The PDK used here is IHP SG13G2 with a modified .lib file: the timing, capacitance and power values were changed, while the .lef, .gds and wire RC files are unchanged. All results below are for the modified .lib, and differ from what the original PDK gives.

`src/rtl/burst_accumulator.sv`:
```
// burst_accumulator
//   Control stage wrapped around an external 8-bit combinational adder.
//   Operands arrive over a valid/ready handshake and are summed into an
//   accumulator by routing {acc, in_data} through the adder and registering
//   its sum. At the end of a burst the total, a sticky carry and a saturating
//   beat count are presented on an output valid/ready handshake.
//
//   Optional build macro: BURST_ACC_SAT_EN
//     defined   : the accumulator saturates to 8'hFF on the first carry and
//                 stays there for the rest of the burst.
//     undefined : the accumulator wraps modulo 256; out_carry flags the wrap.
//
// Ports
//   clk        clock, rising edge
//   rst        asynchronous active-high reset
//   in_valid   operand valid
//   in_ready   operand can be accepted this cycle
//   in_data    operand
//   in_last    final operand of the burst (qualified by in_valid)
//   add_a      adder input a (running accumulator, or 0 on the first beat)
//   add_b      adder input b (incoming operand)
//   add_sum    adder output, no carry-out
//   out_valid  result valid
//   out_ready  consumer accepts the result
//   out_sum    burst total
//   out_carry  sticky carry out of bit 7 over the burst
//   out_count  beats accepted, saturating at all-ones
module burst_accumulator #(
   parameter int unsigned LEN_W = 4
) (
   input  logic             clk,
   input  logic             rst,
   input  logic             in_valid,
   output logic             in_ready,
   input  logic [7:0]       in_data,
   input  logic             in_last,
   output logic [7:0]       add_a,
   output logic [7:0]       add_b,
   input  logic [7:0]       add_sum,
   output logic             out_valid,
   input  logic             out_ready,
   output logic [7:0]       out_sum,
   output logic             out_carry,
   output logic [LEN_W-1:0] out_count
);

   localparam int unsigned DW = 8;

   typedef enum logic [1:0] {
      IDLE = 2'd0,
      ACC  = 2'd1,
      DONE = 2'd2
   } state_t;

   state_t          state;
   logic [DW-1:0]   acc;
   logic            carry;
   logic [LEN_W-1:0] count;

   logic             accept;
   logic             step_c;
   logic             carry_nxt;
   logic [DW-1:0]    acc_nxt;
   logic [LEN_W-1:0] count_nxt;

   // Ready is a pure decode of the state register.
   assign in_ready = (state != DONE);
   assign accept   = in_valid & in_ready;

   // Adder operands: first beat of a burst adds to zero.
   always_comb begin
      add_b = in_data;
      add_a = acc;
      if (state == IDLE) begin
         add_a = '0;
      end
   end

   // Carry out of bit 7 recovered from the operand and sum MSBs.
   assign step_c = (add_a[DW-1] & add_b[DW-1]) |
                   ((add_a[DW-1] ^ add_b[DW-1]) & ~add_sum[DW-1]);

   // Values written into the accumulator state on an accepted beat.
   always_comb begin
      carry_nxt = step_c;
      count_nxt = LEN_W'(1);
      if (state == ACC) begin
         carry_nxt = carry | step_c;
         count_nxt = (&count) ? count : count + LEN_W'(1);
      end
`ifdef BURST_ACC_SAT_EN
      acc_nxt = carry_nxt ? {DW{1'b1}} : add_sum;
`else
      acc_nxt = add_sum;
`endif
   end

   // Burst FSM with accumulator and registered result outputs.
   always_ff @(posedge clk or posedge rst) begin
      if (rst) begin
         state     <= IDLE;
         acc       <= '0;
         carry     <= 1'b0;
         count     <= '0;
         out_valid <= 1'b0;
         out_sum   <= '0;
         out_carry <= 1'b0;
         out_count <= '0;
      end else begin
         case (state)
            IDLE, ACC: begin
               if (accept) begin
                  acc   <= acc_nxt;
                  carry <= carry_nxt;
                  count <= count_nxt;
                  if (in_last) begin
                     // Result is published on the same edge as the last beat.
                     state     <= DONE;
                     out_valid <= 1'b1;
                     out_sum   <= acc_nxt;
                     out_carry <= carry_nxt;
                     out_count <= count_nxt;
                  end else begin
                     state <= ACC;
                  end
               end
            end
            DONE: begin
               if (out_valid && out_ready) begin
                  out_valid <= 1'b0;
                  acc       <= '0;
                  carry     <= 1'b0;
                  count     <= '0;
                  state     <= IDLE;
               end
            end
            default: begin
               state <= IDLE;
            end
         endcase
      end
   end

endmodule

```
`config.mk`:
```
export PLATFORM = ihp-sg13g2
export DESIGN_NAME = burst_accumulator
export DESIGN_NICKNAME = d
export VERILOG_FILES = /design/src/rtl/burst_accumulator.sv
export SDC_FILE = /design/constraint.sdc
export NUM_CORES = 1
export LEC_CHECK = 0
export ABC_AREA = 1
export BUFFER_PORTS_ARGS = -buffer_cell sg13g2_buf_2
export CAP_MARGIN = 30
export CORE_MARGIN = 20
export CORE_UTILIZATION = 45
export CTS_CLUSTER_DIAMETER = 100
export CTS_CLUSTER_SIZE = 8
export DETAILED_ROUTE_END_ITERATION = 10
export LIB_FILES = /design/modified/sg13g2_stdcell_typ_1p20V_25C.lib
export PLACE_DENSITY = 0.8
export SYNTH_ARGS = -nofsm -noshare
export SYNTH_HDL_FRONTEND = slang
export SYNTH_SLANG_ARGS = --single-unit
```
`constraint.sdc`:
```
create_clock -name clk -period 0.9 [get_ports clk]
set_clock_uncertainty 0.05 [all_clocks]
set_input_delay 0 -clock clk [delete_from_list [all_inputs] [get_ports clk]]
set_output_delay 0 -clock clk [all_outputs]
set_load 0.03 [all_outputs]
```
`ihp-sg13g2_excerpts/config.mk`:
```
# Excerpt of ihp-sg13g2/config.mk
# A value set with ?= is a default, which the design's own settings replace.
export DONT_USE_CELLS += \
sg13g2_lgcp_1 \
sg13g2_sighold \
sg13g2_slgcp_1 \
sg13g2_dfrbp_2
export IO_PLACER_V ?= Metal2
export IO_PLACER_H ?= Metal3
export CORE_MARGIN ?= 17.5
export PLACE_DENSITY ?= 0.65
export MIN_ROUTING_LAYER    ?= Metal2
export MAX_ROUTING_LAYER    ?= Metal5
```
`ihp-sg13g2_excerpts/tech.lef`:
```
# Excerpt of ihp-sg13g2/lef/sg13g2_tech.lef
LAYER Metal2
  TYPE ROUTING ;
  DIRECTION VERTICAL ;
  PITCH 0.48 ;
  WIDTH 0.20 ;
END Metal2
LAYER Metal3
  TYPE ROUTING ;
  DIRECTION HORIZONTAL ;
  PITCH 0.42 ;
  WIDTH 0.20 ;
END Metal3
LAYER Metal4
  TYPE ROUTING ;
  DIRECTION VERTICAL ;
  PITCH 0.48 ;
  WIDTH 0.20 ;
END Metal4
LAYER Metal5
  TYPE ROUTING ;
  DIRECTION HORIZONTAL ;
  PITCH 0.42 ;
  WIDTH 0.20 ;
END Metal5
# Excerpt of ihp-sg13g2/lef/sg13g2_stdcell.lef
SITE CoreSite
  CLASS CORE ;
  SIZE 0.48 BY 3.78 ;
END CoreSite
```
`ihp-sg13g2_excerpts/setRC.tcl`:
```
# Excerpt of ihp-sg13g2/setRC.tcl
# Resistance in kohm and capacitance in pF, per um of wire. Final timing uses extracted values instead.
set_layer_rc -layer Metal2 -resistance 2.53519E-03 -capacitance 1.69121E-04
set_layer_rc -layer Metal3 -resistance 1.54329E-03 -capacitance 1.82832E-04
set_layer_rc -layer Metal4 -resistance 6.31424E-04 -capacitance 1.66454E-04
set_layer_rc -layer Metal5 -resistance 6.84051E-04 -capacitance 8.57431E-05
set_wire_rc -signal -resistance 2.07259E-03 -capacitance 1.73072E-04
set_wire_rc -clock -resistance 2.48603E-03 -capacitance 1.44812E-04
```
`ihp-sg13g2_excerpts/modified/cells.lib`:
```
/* modified .lib (not the original values) */
/* Excerpt of the modified library that the flow read. Cells: for some kinds of gate, the type with
   the most total area after synthesis. It also covers part of the worst setup path after layout.
   Some of that path's arcs have their delay table, with only the index points near the path's slews
   and loads. Of an arc's conditions, only those that set its delay on the path are kept. Further
   tables are examples, with their first few index points only. Everything else is left out. */
/* /design/modified/sg13g2_stdcell_typ_1p20V_25C.lib (modified) */
library (sg13g2_stdcell_typ_1p20V_25C) {
  delay_model : table_lookup;
  capacitive_load_unit (1,pf);
  leakage_power_unit : "1pW";
  time_unit : "1ns";
  voltage_unit : "1V";
  input_threshold_pct_fall : 50;
  input_threshold_pct_rise : 50;
  nom_voltage : 1.2;
  output_threshold_pct_fall : 50;
  output_threshold_pct_rise : 50;
  slew_lower_threshold_pct_fall : 20;
  slew_lower_threshold_pct_rise : 20;
  slew_upper_threshold_pct_fall : 80;
  slew_upper_threshold_pct_rise : 80;
  power_lut_template (POWER_7x7ds1) {
    variable_1 : input_transition_time;
    variable_2 : total_output_net_capacitance;
  }
  lu_table_template (TIMING_DELAY_7x7ds1) {
    variable_1 : input_net_transition;
    variable_2 : total_output_net_capacitance;
  }
  power_lut_template (passive_POWER_7x1ds1) {
    variable_1 : input_transition_time;
  }
  cell (sg13g2_a21oi_1) {
    area : 9.072;
    cell_leakage_power : 51.5147;
    pin (Y) {
      direction : "output";
      function : "!((A1*A2)+B1)";
      max_capacitance : 0.3;
      timing () {
        related_pin : "A1";
        timing_sense : negative_unate;
        timing_type : combinational;
        cell_rise (TIMING_DELAY_7x7ds1) {
          index_1 ("0.0186, 0.0966");
          index_2 ("0.001, 0.0234, 0.039");
          values ( \
            "0.045972, 0.175129, 0.263361", \
            "0.0711948, 0.206939, 0.295587" \
          );
        }
      }
    }
    pin (A1) {
      direction : "input";
      capacitance : 0.00295364;
    }
    pin (A2) {
      direction : "input";
      capacitance : 0.0029885;
    }
    pin (B1) {
      direction : "input";
      capacitance : 0.00282072;
    }
  }
  cell (sg13g2_and2_1) {
    area : 9.072;
    cell_leakage_power : 82.566;
    pin (X) {
      direction : "output";
      function : "(A*B)";
      max_capacitance : 0.3;
      timing () {
        related_pin : "A";
        timing_sense : positive_unate;
        timing_type : combinational;
        cell_rise (TIMING_DELAY_7x7ds1) {
          index_1 ("0.0186, 0.0966");
          index_2 ("0.001, 0.0234");
          values ( \
            "0.052375, 0.106715", \
            "0.0778049, 0.132914" \
          );
        }
      }
    }
    pin (A) {
      direction : "input";
      capacitance : 0.00244086;
    }
    pin (B) {
      direction : "input";
      capacitance : 0.00243468;
    }
  }
  cell (sg13g2_buf_1) {
    area : 7.2576;
    cell_leakage_power : 55.1585;
    pin (X) {
      direction : "output";
      function : "A";
      max_capacitance : 0.3;
      timing () {
        related_pin : "A";
        timing_sense : positive_unate;
        timing_type : combinational;
        cell_fall (TIMING_DELAY_7x7ds1) {
          index_1 ("0.0186, 0.0966, 0.174");
          index_2 ("0.001, 0.0234, 0.039");
          values ( \
            "0.0553332, 0.113286, 0.149913", \
            "0.0897554, 0.149243, 0.185939", \
            "0.110692, 0.171637, 0.208448" \
          );
        }
      }
    }
    pin (A) {
      direction : "input";
      capacitance : 0.00169754;
    }
  }
  cell (sg13g2_dfrbpq_1) {
    area : 48.9888;
    cell_leakage_power : 306.31;
    pin (Q) {
      direction : "output";
      function : "IQ";
      max_capacitance : 0.3;
    }
    pin (CLK) {
      direction : "input";
      capacitance : 0.00207726;
      internal_power () {
        rise_power (passive_POWER_7x1ds1) {
          index_1 ("0.0186, 0.0966, 0.174");
          values ( \
            "0.012041, 0.0116199, 0.0116487" \
          );
        }
      }
    }
    pin (D) {
      direction : "input";
      capacitance : 0.00106471;
    }
    pin (RESET_B) {
      direction : "input";
      capacitance : 0.00381499;
    }
    ff (IQ,IQN) {
      clear : "RESET_B'";
      clocked_on : "CLK";
      next_state : "D";
    }
  }
  cell (sg13g2_dfrbpq_2) {
    area : 50.8032;
    pin (Q) {
      direction : "output";
      function : "IQ";
      max_capacitance : 0.6;
      timing () {
        related_pin : "CLK";
        timing_sense : non_unate;
        timing_type : rising_edge;
        cell_rise (TIMING_DELAY_7x7ds1) {
          index_1 ("0.0186, 0.0966, 0.174");
          index_2 ("0.001, 0.0468");
          values ( \
            "0.185902, 0.265562", \
            "0.227581, 0.307231", \
            "0.256094, 0.335726" \
          );
        }
      }
    }
    pin (CLK) {
      direction : "input";
      capacitance : 0.00208429;
    }
    pin (D) {
      direction : "input";
      capacitance : 0.00106746;
    }
    pin (RESET_B) {
      direction : "input";
      capacitance : 0.00384804;
    }
    ff (IQ,IQN) {
      clear : "RESET_B'";
      clocked_on : "CLK";
      next_state : "D";
    }
  }
  cell (sg13g2_inv_1) {
    area : 5.4432;
    cell_leakage_power : 22.0511;
    pin (Y) {
      direction : "output";
      function : "!(A)";
      max_capacitance : 0.3;
    }
    pin (A) {
      direction : "input";
      capacitance : 0.00266673;
    }
  }
  cell (sg13g2_inv_4) {
    area : 10.8864;
    pin (Y) {
      direction : "output";
      function : "!(A)";
      max_capacitance : 1.2;
      timing () {
        related_pin : "A";
        timing_sense : negative_unate;
        timing_type : combinational;
        cell_fall (TIMING_DELAY_7x7ds1) {
          index_1 ("0.0186, 0.0966");
          index_2 ("0.001, 0.0936, 0.156");
          values ( \
            "0.0191922, 0.0850949, 0.126193", \
            "0.0377368, 0.138859, 0.183568" \
          );
        }
      }
    }
    pin (A) {
      direction : "input";
      capacitance : 0.0104356;
    }
  }
  cell (sg13g2_mux2_1) {
    area : 18.144;
    cell_leakage_power : 113.316;
    pin (X) {
      direction : "output";
      function : "(!S*A0)+(S*A1)";
      max_capacitance : 0.3;
      timing () {
        related_pin : "A0";
        timing_sense : positive_unate;
        timing_type : combinational;
        cell_rise (TIMING_DELAY_7x7ds1) {
          index_1 ("0.0186, 0.0966, 0.174");
          index_2 ("0.001, 0.0234");
          values ( \
            "0.0513233, 0.0972002", \
            "0.0743939, 0.120487", \
            "0.0900933, 0.136767" \
          );
        }
      }
      internal_power () {
        related_pin : "S";
        rise_power (POWER_7x7ds1) {
          index_1 ("0.0186, 0.0966");
          index_2 ("0.001, 0.0234");
          values ( \
            "0.0141598, 0.0147535", \
            "0.0140173, 0.0145809" \
          );
        }
      }
    }
    pin (A0) {
      direction : "input";
      capacitance : 0.0020298;
    }
    pin (A1) {
      direction : "input";
      capacitance : 0.00210577;
    }
    pin (S) {
      direction : "input";
      capacitance : 0.00368673;
    }
  }
  cell (sg13g2_nand2_1) {
    area : 7.2576;
    cell_leakage_power : 33.3107;
    pin (Y) {
      direction : "output";
      function : "!(A*B)";
      max_capacitance : 0.3;
    }
    pin (A) {
      direction : "input";
      capacitance : 0.00297251;
    }
    pin (B) {
      direction : "input";
      capacitance : 0.00306746;
    }
  }
  cell (sg13g2_nand2b_1) {
    area : 9.072;
    pin (Y) {
      direction : "output";
      function : "!(!A_N*B)";
      max_capacitance : 0.3;
      timing () {
        related_pin : "B";
        timing_sense : negative_unate;
        timing_type : combinational;
        cell_rise (TIMING_DELAY_7x7ds1) {
          index_1 ("0.0186, 0.0966");
          index_2 ("0.001, 0.0234");
          values ( \
            "0.0240642, 0.0832482", \
            "0.0481521, 0.123122" \
          );
        }
      }
    }
    pin (A_N) {
      direction : "input";
      capacitance : 0.00230945;
    }
    pin (B) {
      direction : "input";
      capacitance : 0.00311613;
    }
  }
  cell (sg13g2_nor2_2) {
    area : 10.8864;
    pin (Y) {
      direction : "output";
      function : "!(A+B)";
      max_capacitance : 0.3;
      timing () {
        related_pin : "A";
        timing_sense : negative_unate;
        timing_type : combinational;
        cell_rise (TIMING_DELAY_7x7ds1) {
          index_1 ("0.0186, 0.0966, 0.174");
          index_2 ("0.001, 0.0234, 0.039");
          values ( \
            "0.0378188, 0.101955, 0.145498", \
            "0.060219, 0.131422, 0.175729", \
            "0.0716068, 0.154301, 0.201192" \
          );
        }
      }
    }
    pin (A) {
      direction : "input";
      capacitance : 0.00435249;
    }
    pin (B) {
      direction : "input";
      capacitance : 0.00420324;
    }
  }
  cell (sg13g2_nor2b_1) {
    area : 9.072;
    cell_leakage_power : 58.6161;
    pin (Y) {
      direction : "output";
      function : "!(A+!B_N)";
      max_capacitance : 0.3;
    }
    pin (A) {
      direction : "input";
      capacitance : 0.00219261;
    }
    pin (B_N) {
      direction : "input";
      capacitance : 0.00169945;
    }
  }
  cell (sg13g2_o21ai_1) {
    area : 9.072;
    cell_leakage_power : 58.2544;
    pin (Y) {
      direction : "output";
      function : "!((A1+A2)*B1)";
      max_capacitance : 0.3;
      timing () {
        related_pin : "A2";
        timing_sense : negative_unate;
        timing_type : combinational;
        cell_rise (TIMING_DELAY_7x7ds1) {
          index_1 ("0.0186, 0.0966");
          index_2 ("0.001, 0.0234");
          values ( \
            "0.039769, 0.147128", \
            "0.0597702, 0.171355" \
          );
        }
      }
      timing () {
        related_pin : "B1";
        timing_sense : negative_unate;
        timing_type : combinational;
        when : "(!A1 * A2)";
        cell_fall (TIMING_DELAY_7x7ds1) {
          index_1 ("0.0186, 0.0966, 0.174");
          index_2 ("0.001, 0.0234");
          values ( \
            "0.0207621, 0.0852863", \
            "0.0348967, 0.112135", \
            "0.0424024, 0.135087" \
          );
        }
      }
      internal_power () {
        related_pin : "B1";
        rise_power (POWER_7x7ds1) {
          index_1 ("0.0186, 0.0966, 0.174");
          index_2 ("0.001, 0.0234");
          values ( \
            "0.00243386, 0.00317192", \
            "0.00221345, 0.00283272", \
            "0.00242654, 0.00262483" \
          );
        }
      }
    }
    pin (A1) {
      direction : "input";
      capacitance : 0.00225894;
    }
    pin (A2) {
      direction : "input";
      capacitance : 0.0022382;
    }
    pin (B1) {
      direction : "input";
      capacitance : 0.00215045;
    }
  }
  cell (sg13g2_or2_1) {
    area : 9.072;
    cell_leakage_power : 82.7244;
    pin (X) {
      direction : "output";
      function : "(A+B)";
      max_capacitance : 0.3;
      timing () {
        related_pin : "A";
        timing_sense : positive_unate;
        timing_type : combinational;
        cell_rise (TIMING_DELAY_7x7ds1) {
          index_1 ("0.0186, 0.0966, 0.174");
          index_2 ("0.001, 0.0234, 0.039");
          values ( \
            "0.0394567, 0.0856387, 0.116042", \
            "0.0654713, 0.11202, 0.14246", \
            "0.0822479, 0.129405, 0.159816" \
          );
        }
      }
    }
    pin (A) {
      direction : "input";
      capacitance : 0.00199969;
    }
    pin (B) {
      direction : "input";
      capacitance : 0.00186067;
    }
  }
  cell (sg13g2_xor2_1) {
    area : 14.5152;
    cell_leakage_power : 88.7122;
    pin (X) {
      direction : "output";
      function : "(A^B)";
      max_capacitance : 0.3;
      timing () {
        related_pin : "A";
        timing_sense : non_unate;
        timing_type : combinational;
        cell_rise (TIMING_DELAY_7x7ds1) {
          index_1 ("0.0186, 0.0966");
          index_2 ("0.001, 0.0234, 0.039");
          values ( \
            "0.0505045, 0.163974, 0.241688", \
            "0.0751121, 0.19244, 0.270407" \
          );
        }
      }
    }
    pin (A) {
      direction : "input";
      capacitance : 0.00597508;
    }
    pin (B) {
      direction : "input";
      capacitance : 0.00534103;
    }
  }
}
```
The following results are with the modified .lib, not the original.
Use of the excerpt's cells after synthesis
{"cell_type": "dfrbpq_1", "n": 29, "total_area_um2": 1420.7}
{"cell_type": "o21ai_1", "n": 43, "total_area_um2": 390.1}
{"cell_type": "mux2_1", "n": 7, "total_area_um2": 127.0}
{"cell_type": "nand2_1", "n": 17, "total_area_um2": 123.4}
{"cell_type": "buf_1", "n": 10, "total_area_um2": 72.6}
{"cell_type": "nor2b_1", "n": 7, "total_area_um2": 63.5}
{"cell_type": "inv_1", "n": 10, "total_area_um2": 54.4}
{"cell_type": "inv_4", "n": 3, "total_area_um2": 32.7}
{"cell_type": "nor2_2", "n": 2, "total_area_um2": 21.8}
{"cell_type": "nand2b_1", "n": 2, "total_area_um2": 18.1}
{"cell_type": "xor2_1", "n": 1, "total_area_um2": 14.5}
{"cell_type": "a21oi_1", "n": 1, "total_area_um2": 9.1}
{"cell_type": "and2_1", "n": 1, "total_area_um2": 9.1}
{"cell_type": "or2_1", "n": 1, "total_area_um2": 9.1}
{"cell_type": "types not in the excerpt (7)", "n": 14, "total_area_um2": 152.4}
{"cell_type": "all cells", "n": 148, "total_area_um2": 2518.4}

Worst setup path after layout, arc by arc
Loads are pin plus wire capacitance. Wire resistance can move a delay away from a plain table lookup.
{"block": "layout_path_start", "path_kind": "register to register", "launch_clock_arrival_ns": 0.2112}
{"cell_type": "dfrbpq_2", "arc": "CLK to Q", "edges": "rise to rise", "input_wire_delay_ns": 0.0000, "in_slew_ns": 0.0331, "load_cap_pF": 0.0323, "arc_delay_ns": 0.2479, "out_arrival_ns": 0.4591}
{"cell_type": "inv_4", "arc": "A to Y", "edges": "rise to fall", "input_wire_delay_ns": 0.0005, "in_slew_ns": 0.0847, "load_cap_pF": 0.0212, "arc_delay_ns": 0.0558, "out_arrival_ns": 0.5153}
{"cell_type": "nand2b_1", "arc": "B to Y", "edges": "fall to rise", "input_wire_delay_ns": 0.0003, "in_slew_ns": 0.0381, "load_cap_pF": 0.0066, "arc_delay_ns": 0.0458, "out_arrival_ns": 0.5614}
{"cell_type": "o21ai_1", "arc": "B1 to Y", "edges": "rise to fall", "input_wire_delay_ns": 0.0001, "in_slew_ns": 0.0397, "load_cap_pF": 0.0143, "arc_delay_ns": 0.0648, "out_arrival_ns": 0.6263}
{"cell_type": "nor2_2", "arc": "A to Y", "edges": "fall to rise", "input_wire_delay_ns": 0.0002, "in_slew_ns": 0.0676, "load_cap_pF": 0.0140, "arc_delay_ns": 0.0917, "out_arrival_ns": 0.7181}
{"cell_type": "inv_4", "arc": "A to Y", "edges": "rise to fall", "input_wire_delay_ns": 0.0001, "in_slew_ns": 0.0729, "load_cap_pF": 0.0226, "arc_delay_ns": 0.0530, "out_arrival_ns": 0.7712}
{"cell_type": "buf_1", "arc": "A to X", "edges": "fall to fall", "input_wire_delay_ns": 0.0005, "in_slew_ns": 0.0372, "load_cap_pF": 0.0078, "arc_delay_ns": 0.0811, "out_arrival_ns": 0.8528}
{"cell_type": "o21ai_1", "arc": "A2 to Y", "edges": "fall to rise", "input_wire_delay_ns": 0.0001, "in_slew_ns": 0.0352, "load_cap_pF": 0.0049, "arc_delay_ns": 0.0628, "out_arrival_ns": 0.9156}
{"block": "layout_path_end", "arrival_ns": 0.9157, "t_required_ns": 0.9258, "path_slack_ns": 0.0101}

The following results are with the modified .lib, not the original.
==> out/metrics.yaml <==
critPathKind: "register to register"
arrival_ps: 920
p_leak_uw: 0.07212
synth_area_leader_cell: "dfrbpq_1"
grt_pass1_vias: 1329
worst_pin_slew_ps: 213.4
synth_warnings: 1
peakVddDrop_mv: 13.61
coreArea_sq_um: 5343
rsz0062_at_grt: "yes"
whs_ps: 15.10
grt_overflow: 0
taps: 0
power_density_nw_per_um2: 1602
cts_htree_levels: 3
ant_nets: 0
drc_errors: 0
grt_max_degree: 9
via_per_inst: 5.828
drv_fanout: 0
post-place-ws_ps: -26.19
cts_buffers: 9
cts.path.max_buffers: 2
crit_chain: "inv_4 -> nand2b_1 -> o21ai_1 -> nor2_2 -> inv_4 -> buf_1 -> o21ai_1"
drive_above_1_share_pct: 29.96
postSynthAreaPerCell_sq_um: 17.02
worstHoldPathType: "input port to register"
cp_slowest_cell: "dfrbpq_2"
slew_viol_final: 0
die_y_microns: 114.8
yosysMostFrequentCell: "o21ai_1"
cp-end-kind: "register"
clockRootBuffer: "buf_4"
synth_cell_types: 21
yosys-top-cells-area: "dfrbpq_1 56%, o21ai_1 15%, mux2_1 5.0%"
finalCritPeriodShare_pct: 98.88
grt_use_total_pct: 6.156
syn-cell-area_sq_um: 2518
place_congestion: 0.5755
fp.dieW_microns: 114.8
rr_worst_depth: 7
clk_pin_slew_worst_paths_ps: 40
antenna_found_initial: 0
cts.sinks: 29
setup_violations: 0
fin_util_pct: 64.92
r2r_slack_ps: 10
io_buffers: 37
yosysSeqAreaShare_pct: 56.41
fp-row-count: 19
synth_fp_nets: 169
design.die.area_sq_um: 13180
io_pins: 52
clock_latency_ps: 220
hpwl_mm: 3.951
drtIter0Drc: 57
worstSetupStartpoint: "state[1]"
dr.pass1.iters: 4
yosys.area.top_type_share_pct: 56.41
start_util_pct: 47.13
cp.required_ps: 930
wl_per_cell_microns: 25.47
syn_inst: 148
grt_pass1_wl_mm: 8.560
setup_ws_ps: 10.10
routed-via-count: 1323
finalCriticalPeriod_ps: 889.9
nets: 247
reg2reg_to: "acc[4]"
outcome: "completed"
timing.rr.start: "state[1]"
drt_wl_total_mm: 5.782
ys_top_cells_by_count: "43 x o21ai_1, 29 x dfrbpq_1, 17 x nand2_1, 10 x buf_1, 10 x inv_1"
cts_tree: "built"
dp.cells: 189
diodes: 0
ys_ff_latch: 29
critPathLaunchType: "register"
area_delta_synth_final_pct: 37.75
worstSetupEndpoint: "acc[4]"
final_hold_viol_count: 0
relSlewSlack_pct: 91.49
drv_cap: 0
fmax_mhz: 1124
fin_cells: 227
slowest_delay_ps: 250
cp_max_fo: 6
synth_top_flop_cell: "dfrbpq_1"
[placed cells by master, fill, tap and decap left out]
master         count
a21oi_1            1
and2_1             1
buf_1             20
buf_2             37
buf_4             14
buf_8              4
dfrbpq_1          27
dfrbpq_2           2
dlygate4sd3_1     18
inv_1             10
inv_4              3
mux2_1             7
nand2_1           16
nand2_2            2
nand2b_1           2
nand3_1            2
nor2_1             5
nor2_2             3
nor2b_1            4
nor2b_2            3
nor3_1             1
o21ai_1           43
or2_1              1
xor2_1             1
[registers in the layout, summed over array words and instances (netlist names)]
| register | cells |
|---|---|
| out_valid | 1 |
| out_count | 4 |
| out_sum | 8 |
| acc | 8 |
| state | 2 |
| count | 4 |
| out_carry | 1 |
| carry | 1 |
[worst max-delay path, delay by kind of cell (launching register included)]
family	cells	cell delay, ps
flops	1	250
buf+inv	3	190
compound gates	2	120
simple gates	2	140
[report_power, final]
part	internal [uW]	total (uW)	switching, uW
sequential	2670	2860	189
clock	371	626	254
combinational	957	2070	1120
total	4000	5560	1560
[timing repair]
action / in CTS / in global routing
gates resized for setup: 5 / 19
hold endpoints to repair: 26 / 0
setup buffers: 0 / 8
hold buffers: 18 / 0
pin swaps: 0 / 5
setup endpoints to repair: 25 / 28
[kinds of logic (layout without fill, tap and decap cells)]
kind of cell	Yosys count	in the layout	share of synthesized area (%)
xor+xnor	1	1	0.5764
mux	7	7	5.043
buf+inv	27	106	9.150
simple gates	40	40	12.97
flops	29	29	56.41
compound gates	44	44	15.85
[metal layers]
layer	routed length (microns)	GRT usage [%]
Metal2	3074	15.82
Metal3	2570	9.526
Metal4	134	0.07499
Metal5	3	0
[cell type report]
type / instances / area (sq um)
clock buffers: 12 / 157.9
fillers: 256 / 1874
inverters: 13 / 87.09
multi-input cells: 92 / 885.4
flip-flops and latches: 29 / 1424
repair buffers: 81 / 914.5
[metrics by stage]
stage / TNS, ps / power [uW] / instance area (sq um)
2_1_floorplan: 0 / 4079 / 2518
3_3_place_gp: 0 / 4512 / 2843
3_5_place_dp: -121.7 / 4588 / 2843
4_1_cts: -24.91 / 5311 / 3309
5_1_grt: -423.2 / 5813 / 3469
6_report: 0 / 5559 / 3469
[worst min-delay path by stage]
stage	cells after the start	endpoint	startpoint
floorplan	2	acc[0]	add_sum[0]
global placement	0	add_b[0]	in_data[0]
detailed placement	0	add_b[0]	in_data[0]
CTS	5	out_carry	in_data[7]
global route	5	carry	in_data[7]
finish	5	out_carry	in_data[7]
Note: power is estimated with default switching activity, not from simulation.
